### config.mk
export PLATFORM = asap7
export DESIGN_NAME = op_dispatcher
export DESIGN_NICKNAME = d
export VERILOG_FILES = /design/src/rtl/op_dispatcher_pkg.sv /design/src/rtl/op_dispatcher_counter.sv /design/src/rtl/op_dispatcher.sv
export SDC_FILE = /design/constraint.sdc
export NUM_CORES = 1
export LEC_CHECK = 0
export ABC_AREA = 1
export BUFFER_PORTS_ARGS = -buffer_cell BUFx4_ASAP7_75t_R
export CORE_ASPECT_RATIO = 1.4
export CORE_MARGIN = 1
export CORE_UTILIZATION = 54
export CORNER = WC
export CTS_CLUSTER_SIZE = 10
export DETAILED_ROUTE_END_ITERATION = 8
export GPL_ROUTABILITY_DRIVEN = 0
export PLACE_DENSITY = 0.83
export SLEW_MARGIN = 20
export SYNTH_ARGS = -nofsm -noshare
export SYNTH_HDL_FRONTEND = slang
export SYNTH_SLANG_ARGS = --single-unit
export TNS_END_PERCENT = 20
### constraint.sdc
# times in ps, capacitances in fF
create_clock -name clk -period 990 [get_ports clk]
set_clock_uncertainty 20 [all_clocks]
set_input_delay 148.5 -clock clk [delete_from_list [all_inputs] [get_ports clk]]
set_output_delay 148.5 -clock clk [all_outputs]
set_load 0.5 [all_outputs]
### src/rtl/op_dispatcher_pkg.sv
// op_dispatcher shared definitions: FSM state type,
// opcode constants and the CeilLog2 sizing helper.
package op_dispatcher_pkg;

  typedef enum logic [2:0] {
    S_IDLE   = 3'd0,
    S_LAUNCH = 3'd1,
    S_RUN    = 3'd2,
    S_ABORT  = 3'd3,
    S_RESP   = 3'd4
  } dispatch_state_t;

  localparam logic [1:0] OPC_DIV     = 2'b00;
  localparam logic [1:0] OPC_SQRT    = 2'b01;
  localparam logic [1:0] OPC_MUL     = 2'b10;
  localparam logic [1:0] OPC_ILLEGAL = 2'b11;

  function automatic int CeilLog2(input int n);
    int r;
    r = 0;
    for (int i = 0; i < 31; i++) begin
      if ((1 << i) < n) r = i + 1;
    end
    return r;
  endfunction

endpackage

### src/rtl/op_dispatcher_counter.sv
// CounterWithLoad: loadable up-counter for the RUN timeout.
// Only built when DISPATCH_TIMEOUT_EN is defined.
`ifdef DISPATCH_TIMEOUT_EN
module CounterWithLoad #(
  parameter int WIDTH = 4
) (
  input  logic             clk,
  input  logic             rst_n,
  input  logic             i_load,
  input  logic [WIDTH-1:0] i_load_val,
  input  logic             i_en,
  output logic [WIDTH-1:0] o_count
);

  logic [WIDTH-1:0] r_count;

  always_ff @(posedge clk or negedge rst_n) begin
    if (!rst_n) begin
      r_count <= '0;
    end else if (i_load) begin
      r_count <= i_load_val;
    end else if (i_en) begin
      r_count <= r_count + 1'b1;
    end
  end

  assign o_count = r_count;

endmodule
`endif

### src/rtl/op_dispatcher.sv
// op_dispatcher: accepts opcode/operand commands and drives a control unit.
// DISPATCH_TIMEOUT_EN enables the RUN timeout and ABORT path.
module op_dispatcher
  import op_dispatcher_pkg::*;
#(
  parameter int WORD_LENGHT    = 4,
  parameter int TIMEOUT_CYCLES = 2*WORD_LENGHT+10+WORD_LENGHT/2
) (
  input  logic                     clk,
  input  logic                     rst,
  input  logic                     req_valid,
  output logic                     req_ready,
  input  logic [1:0]               req_opc,
  input  logic [WORD_LENGHT-1:0]   req_a,
  input  logic [WORD_LENGHT-1:0]   req_b,
  output logic                     start,
  output logic                     sync_rst,
  output logic [1:0]               opc_code,
  output logic [WORD_LENGHT-1:0]   operand_a,
  output logic [WORD_LENGHT-1:0]   operand_b,
  input  logic                     op_done,
  input  logic [2*WORD_LENGHT-1:0] result_in,
  output logic                     rsp_valid,
  input  logic                     rsp_ready,
  output logic [2*WORD_LENGHT-1:0] rsp_result,
  output logic                     rsp_error,
  output logic                     busy
);

  dispatch_state_t r_state;
  dispatch_state_t w_next;
  logic            w_accept;
  logic            w_illegal;
  logic            w_done;
  logic            w_timeout;

  assign req_ready = (r_state == S_IDLE);
  assign start     = (r_state == S_LAUNCH) || (r_state == S_ABORT);
  assign sync_rst  = (r_state == S_ABORT);
  assign rsp_valid = (r_state == S_RESP);
  assign busy      = (r_state != S_IDLE);

  assign w_accept  = req_valid && req_ready;
  assign w_illegal = (req_opc == OPC_ILLEGAL);
  assign w_done    = (r_state == S_RUN) && op_done;

`ifdef DISPATCH_TIMEOUT_EN
  localparam int CW = CeilLog2(TIMEOUT_CYCLES+1);

  logic [CW-1:0] w_count;
  logic          w_cnt_load;
  logic          w_cnt_en;

  assign w_cnt_load = (r_state == S_LAUNCH);
  assign w_cnt_en   = (r_state == S_RUN);

  CounterWithLoad #(.WIDTH(CW)) u_tmo (
    .clk        (clk),
    .rst_n      (rst),
    .i_load     (w_cnt_load),
    .i_load_val ({CW{1'b0}}),
    .i_en       (w_cnt_en),
    .o_count    (w_count)
  );

  assign w_timeout = (w_count == CW'(TIMEOUT_CYCLES-1));
`else
  assign w_timeout = 1'b0;
`endif

  always_ff @(posedge clk or negedge rst) begin
    if (!rst) begin
      r_state <= S_IDLE;
    end else begin
      r_state <= w_next;
    end
  end

  always_ff @(posedge clk or negedge rst) begin
    if (!rst) begin
      opc_code   <= '0;
      operand_a  <= '0;
      operand_b  <= '0;
      rsp_result <= '0;
      rsp_error  <= 1'b0;
    end else begin
      if (w_accept) begin
        opc_code  <= req_opc;
        operand_a <= req_a;
        operand_b <= req_b;
      end
      if (w_accept && w_illegal) begin
        rsp_result <= '0;
        rsp_error  <= 1'b1;
      end else if (w_done) begin
        rsp_result <= result_in;
        rsp_error  <= 1'b0;
      end else if (r_state == S_ABORT) begin
        rsp_result <= '0;
        rsp_error  <= 1'b1;
      end
    end
  end

  always_comb begin
    w_next = r_state;
    unique case (r_state)
      S_IDLE: begin
        if (req_valid) begin
          unique case (req_opc)
            OPC_DIV,
            OPC_SQRT,
            OPC_MUL:     w_next = S_LAUNCH;
            OPC_ILLEGAL: w_next = S_RESP;
            default:     w_next = S_IDLE;
          endcase
        end
      end
      S_LAUNCH: w_next = S_RUN;
      S_RUN: begin
        // op_done beats a timeout in the same cycle
        if (op_done)        w_next = S_RESP;
        else if (w_timeout) w_next = S_ABORT;
      end
      S_ABORT: w_next = S_RESP;
      S_RESP: begin
        if (rsp_ready) w_next = S_IDLE;
      end
      default: w_next = S_IDLE;
    endcase
  end

endmodule

==> impl_metrics.env, run 1 <==
export IMPL_status="finished, final reports clean"
export IMPL_grt_start_max_net_pins=23
export IMPL_ys_warn_count=1
export IMPL_max_freq_ghz=1.92
export IMPL_p_leak_nw=237
export IMPL_yosysMostFrequentCell="INVx1"
export IMPL_cts_resized=0
export IMPL_grt_pass1_wl_um=513
export IMPL_setup_tns_ps=0
export IMPL_cts_tree="built"
export IMPL_async_flop_share=1.00
export IMPL_grt_pass1_vias=1198
export IMPL_io_buffers=46
export IMPL_internal_power_uw=69.3
export IMPL_cp_data_arrival_time_ps=351
export IMPL_ys_seq_area_frac=0.505
export IMPL_peakVddDrop_uv=3080
export IMPL_p_sw_uw=39.0
export IMPL_cts_root_buf="BUFx2"
export IMPL_synth_area_leaders="DFFASRHQNx1 50%, NAND2x1 12%, OAI21x1 7.1%"
export IMPL_synth_commonest_cells="26 x INVx1, 23 x NAND2x1, 22 x DFFASRHQNx1, 10 x OA21x2, 10 x OAI21x1"
export IMPL_post_place_ws_ps=535
export IMPL_powerDensity_nw_per_um2=4660
export IMPL_routed_wirelength_um=309
export IMPL_worstSetupPathType="reg -> out"
export IMPL_ys_dominant_reg_cell="DFFASRHQNx1"
export IMPL_io_pins=47
export IMPL_yosys_area_top_type="DFFASRHQNx1"
export IMPL_syn_to_final_growth_pct=41.0
export IMPL_vias=1150
export IMPL_cts_clk_slew_worst_paths_ps=64
export IMPL_cts_sink_count=22
export IMPL_syn_area_per_cell_um2=0.140
export IMPL_drtAntennaViolNets=0
export IMPL_die_height_um=8.54
export IMPL_seq_power_share=0.383
export IMPL_cts_max_level=1
export IMPL_overflow=0
export IMPL_p_comb_frac=0.530
export IMPL_drt_iter0_markers=2
export IMPL_period_needed_ps=520
export IMPL_first_pass_iters=2
export IMPL_design_die_area_um2=57.0
export IMPL_swShare=0.359
export IMPL_drive_above_1_share=0.386
export IMPL_syn_inst=118
export IMPL_antenna_diode_count=0
export IMPL_cp_max_fo=7
export IMPL_start_util=0.573
export IMPL_endpoint_kind="primary output"
export IMPL_maxSlewHeadroom=0.479
export IMPL_cts_setup_buffers=0
export IMPL_dieWidth_um=6.67
export IMPL_syn_area_um2=16.5
export IMPL_rows=23
export IMPL_final_fill_count=153
export IMPL_core_area_um2=28.8
export IMPL_fin_nets=208
export IMPL_slew_violations=0
export IMPL_worst_pin_slew_ps=167
export IMPL_worstHoldPathType="in -> async"
export IMPL_m2_usage=0.135
export IMPL_wl_per_cell_um=1.34
export IMPL_placedCellCount=226
export IMPL_detail_route_vias_per_cell=5.00
export IMPL_period_share=0.525
export IMPL_worstSkewPairLatency_ps=71
export IMPL_busiest_layer="M3"
export IMPL_grt_util_m4=0.0319
export IMPL_cts_path_max_buffers=2
export IMPL_drv_cap=0
export IMPL_cts_buffers=3
export IMPL_clkPwrFrac=0.087
export IMPL_synth_seq_cells=22
export IMPL_setup_violations=0
export IMPL_instances_no_fill=230
export IMPL_dp_hpwl_um=250
export IMPL_use_m3=0.151
export IMPL_holdBufCountCts=0
export IMPL_cp_start_kind="flop"
export IMPL_ys_types=22
export IMPL_rsz0062_at_grt="no"
export IMPL_grtUsageTotal=0.0721
export IMPL_synth_top_area_share=0.505
export IMPL_drc=0
export IMPL_final_hold_viol_count=0
export IMPL_cp_required_ps=822
export IMPL_fin_ws_ps=470
-- final timing paths --
check	end	slack, ps	start	depth (start not counted)
worst max-delay path	sync_rst	470	r_state[1]	3
worst min-delay path	operand_a[3]	53	rst	1
max in group asynchronous	rsp_result[5]	860	rst	1
worst min register to register	rsp_result[3]	62	rsp_result[3]	1
min in group clk	rsp_result[3]	62	rsp_result[3]	1
worst max register to register	rsp_result[0]	554	r_state[1]	3
-- registers in the layout (all words and copies together), names as in the netlist --
register / flops
opc_code: 2
operand_a: 4
operand_b: 4
r_state: 3
rsp_error: 1
rsp_result: 8
-- metrics by stage --
stage	instance area [um2]	power, mW	utilization	hold slack [ps]
after floorplan	17.4	0.0784	-	59.2
after detailed placement	23.0	0.100	0.797	62.4
after global routing	23.3	0.113	0.807	49.9
after CTS	23.3	0.109	0.807	54.8
after global placement	23.0	0.0991	0.797	62.7
final	23.3	0.109	0.807	53.1
-- worst max-delay path, cell delays in order, from the launching register on --
cell         delay (ps)
DFFASRHQNx1         151
INVx2                35
AND3x1               52
BUFx4                41
-- logic make-up (layout without fill, tap and decap cells) --
group / after synthesis / in the layout / synth area share
buffers and inverters: 34 / 79 / 0.109
and+or+nand+nor: 39 / 39 / 0.238
other: 1 / 22 / 0.00265
AOI/OAI and AO/OA: 22 / 22 / 0.145
DFF: 22 / 22 / 0.505
-- metal layers --
metal | up-vias | routed length (um)
M4 | 27 | 32
M7 | - | 0
M1 | 454 | -
M3 | 77 | 153
M5 | 0 | 24
M2 | 592 | 99
M6 | 0 | 0
-- power groups by stage --
stage	Combinational, mW	Clock [mW]	Sequential (mW)
global route	0.0610	0.0100	0.0423
detailed placement	0.0579	0	0.0422
CTS	0.0582	0.00939	0.0417
floorplan	0.0384	0	0.0400
finish	0.0575	0.00939	0.0416
global placement	0.0570	0	0.0421
-- layout make-up --
type	instances	area [um2]	area share
repair buffers	46	4.69	0.202
inverters	29	1.33	0.0570
multi-input cells	61	6.33	0.272
clock buffers	3	0.219	0.00939
well taps	46	1.34	0.0576
flip-flops and latches	22	8.34	0.358
tie cells	22	0.962	0.0413
clock inverters	1	0.0729	0.00313
-- cell usage in the layout, fill, tap and decap left out --
cell type / netlist / routed
INVx3: 1 / 2
NAND3x1: 1 / 1
NAND2x2: 1 / 1
NOR2x2: 1 / 1
AND3x1: 2 / 2
TIEHIx1: 1 / 22
NAND2x1: 23 / 23
NAND3x2: 1 / 1
DFFASRHQNx1: 22 / 22
INVx1: 26 / 26
INVx2: 2 / 2
NOR2x1: 4 / 4
AOI21x1: 1 / 1
NOR3x1: 1 / 1
AO21x1: 1 / 1
OAI21x1: 10 / 10
AND2x2: 4 / 4
BUFx4: 0 / 46
BUFx2: 1 / 3
AND2x4: 1 / 1
OA21x2: 10 / 10
No activity file was read; power rests on OpenSTA's default activity.
==> run 2, diff against run 1 <==
--- a/config.mk
+++ b/config.mk
@@ -9,12 +9,12 @@
 export BUFFER_PORTS_ARGS = -buffer_cell BUFx4_ASAP7_75t_R
 export CORE_ASPECT_RATIO = 1.4
 export CORE_MARGIN = 1
-export CORE_UTILIZATION = 54
+export CORE_UTILIZATION = 45
 export CORNER = WC
 export CTS_CLUSTER_SIZE = 10
 export DETAILED_ROUTE_END_ITERATION = 8
 export GPL_ROUTABILITY_DRIVEN = 0
-export PLACE_DENSITY = 0.83
+export PLACE_DENSITY = 0.74
 export SLEW_MARGIN = 20
 export SYNTH_ARGS = -nofsm -noshare
 export SYNTH_HDL_FRONTEND = slang
==> constraint.sdc (replaced) <==
# times in ps, capacitances in fF
create_clock -name clk -period 450 [get_ports clk]
set_clock_uncertainty 20 [all_clocks]
set_input_delay 67.5 -clock clk [delete_from_list [all_inputs] [get_ports clk]]
set_output_delay 67.5 -clock clk [all_outputs]
set_load 0.5 [all_outputs]
==> run 2 against run 1 <==
Against the previous run:
- final area increased by 3.1%
- combinational power increased by 130%
- register-to-register slack got worse by 500 ps
- first-iteration DRC count increased to 8.0 times the previous value
- flip-flop and latch count unchanged
- global-route usage decreased by 0.95 points
- sequential power increased by 120%
- core utilization decreased by 13 points
- highest routed layer unchanged
==> impl_metrics.env, run 2 (synthesis gave the netlist of run 1 again) <==
export IMPL_multi_input_area_um2=6.33
export IMPL_setup_violations=0
export IMPL_dieWidth_um=7.12
export IMPL_overflow=0
export IMPL_regMostFlops="rsp_result"
export IMPL_die_height_um=9.17
export IMPL_rows=26
export IMPL_fin_ws_ps=16.5
export IMPL_drtAntennaViolNets=0
export IMPL_crit_path_max_incr_delay_ps=135
export IMPL_syn_to_final_growth_pct=45.4
export IMPL_final_fill_count=209
export IMPL_r2r_end="rsp_result[4]"
export IMPL_rsz0062_at_grt="no"
export IMPL_cp_max_fo=6
export IMPL_status="finished, final reports clean"
export IMPL_period_needed_ps=433
export IMPL_crit_cells=4
export IMPL_largest_register_ffs=8
export IMPL_antenna_diode_count=0
export IMPL_setup_tns_ps=0
export IMPL_core_area_um2=35.6
export IMPL_seqCellArea_um2=8.34
export IMPL_startpoint="r_state[0]"
export IMPL_worstHoldPathType="in -> reg"
export IMPL_path_delay_family="flip-flops"
export IMPL_worstSetupEndpoint="busy"
export IMPL_final_hold_viol_count=0
export IMPL_cp_data_arrival_time_ps=346
export IMPL_endpoint_kind="primary output"
export IMPL_internal_power_uw=161
export IMPL_grtUsageTotal=0.0626
export IMPL_crit_chain="NAND2x1 > NOR2x2 > INVx1 > BUFx4"
export IMPL_dp_hpwl_um=258
export IMPL_cp_required_ps=363
export IMPL_period_share=0.963
export IMPL_drv_cap=0
export IMPL_final_cell_mix="46 x BUFx4, 26 x INVx1, 23 x NAND2x1"
export IMPL_routed_wirelength_um=315
export IMPL_clkPwrFrac=0.098
export IMPL_cts_sink_count=22
export IMPL_vias=1206
export IMPL_max_freq_ghz=2.31
export IMPL_powerDensity_nw_per_um2=10300
export IMPL_r2r_cells=4
export IMPL_cts_buffers=3
export IMPL_r2r_setup_slack_ps=58
export IMPL_p_leak_nw=246
export IMPL_cts_path_max_buffers=2
export IMPL_cts_clk_slew_worst_paths_ps=55
export IMPL_drc=0
export IMPL_drt_iter0_markers=16
export IMPL_start_util=0.464
export IMPL_drive_above_1_share=0.405
export IMPL_worstSkewPairLatency_ps=69
export IMPL_p_sw_uw=86.4
export IMPL_slew_violations=0
export IMPL_grt_pass1_wl_um=527
export IMPL_grt_pass1_vias=1155
export IMPL_final_common_cell="BUFx4"
export IMPL_seq_power_share=0.364
export IMPL_post_place_ws_ps=64.1
export IMPL_grt_start_max_net_pins=23
export IMPL_fin_nets=214
export IMPL_cts_tree="built"
export IMPL_finalPower_uw=247
export IMPL_io_pins=47
export IMPL_maxSlewHeadroom=0.492
export IMPL_crit_buf_inv=2
export IMPL_timing_rr_start="r_state[1]"
export IMPL_reg_top3="rsp_result: 8 flops, operand_a: 4 flops, operand_b: 4 flops"
export IMPL_detail_route_vias_per_cell=4.98
export IMPL_cts_resized=0
export IMPL_cpMaxStageDelayCell="DFFASRHQNx1"
export IMPL_worstSetupPathType="reg -> out"
export IMPL_design_die_area_um2=65.3
export IMPL_p_comb_frac=0.538
export IMPL_swShare=0.349
export IMPL_first_pass_iters=2
export IMPL_cp_start_kind="flop"
export IMPL_cts_root_buf="BUFx2"
export IMPL_cts_max_level=1
export IMPL_peakVddDrop_uv=4250
export IMPL_io_buffers=46
export IMPL_worst_pin_slew_ps=163
export IMPL_wl_per_cell_um=1.30
## run 2: stage by stage
stage | std cells | instance area (um2) | utilization | hold WS, ps
6_report | 242 | 24.0 | 0.674 | 11.2
5_1_grt | 242 | 24.0 | 0.674 | 5.85
4_1_cts | 238 | 23.7 | 0.666 | 0.0524
3_5_place_dp | 233 | 23.3 | 0.653 | 63.0
3_3_place_gp | 233 | 23.3 | 0.653 | 62.3
2_1_floorplan | 139 | 17.4 | - | 19.3
## run 2: timing repair
| item | CTS | global route |
|---|---|---|
| hold buffers | 1 | 1 |
| setup buffers | 0 | 3 |
| hold endpoints to repair | 22 | 12 |
| setup endpoints to repair | 0 | 1 |
## run 2: power by group through the flow
stage / sequential [mW] / clock (mW) / combinational [mW]
floorplan: 0.0880 / 0 / 0.0843
global placement: 0.0923 / 0 / 0.127
detailed placement: 0.0928 / 0 / 0.129
CTS: 0.0915 / 0.0248 / 0.130
global route: 0.0917 / 0.0259 / 0.141
finish: 0.0902 / 0.0242 / 0.133
## run 2: worst min-delay path by stage
stage | startpoint | endpoint | slack [ps] | depth (start not counted)
after global placement | rsp_result[0] | rsp_result[0] | 62 | 1
after global routing | result_in[2] | rsp_result[2] | 6 | 3
after floorplan | rst | opc_code[0] | 19 | 0
after CTS | rst | operand_a[0] | 0.05 | 2
final | result_in[7] | rsp_result[7] | 11 | 3
after detailed placement | rsp_result[3] | rsp_result[3] | 63 | 1
## run 2: per-layer routing
layer / vias to the layer above / routed length, um / global-route usage
M3: 74 / 153 / 0.118
M4: 23 / 31 / 0.0259
M2: 643 / 113 / 0.134
M5: 0 / 17 / 0.0288
M6: 0 / 0 / 0
M7: - / 0 / 0
M1: 466 / - / -
## run 2: worst reg2reg max path: stages (launching register included)
cell	delay (ps)
DFFASRHQNx1	130
BUFx2	55
NAND3x2	48
OAI21x1	73
OAI21x1	34
## run 2: cell type report
type,instances,area share
Clock buffer,4,0.0164
Multi-Input combinational cell,61,0.264
Timing Repair Buffer,52,0.214
Tie cell,22,0.0401
Sequential cell,22,0.347
Tap cell,52,0.0631
Inverter,29,0.0553
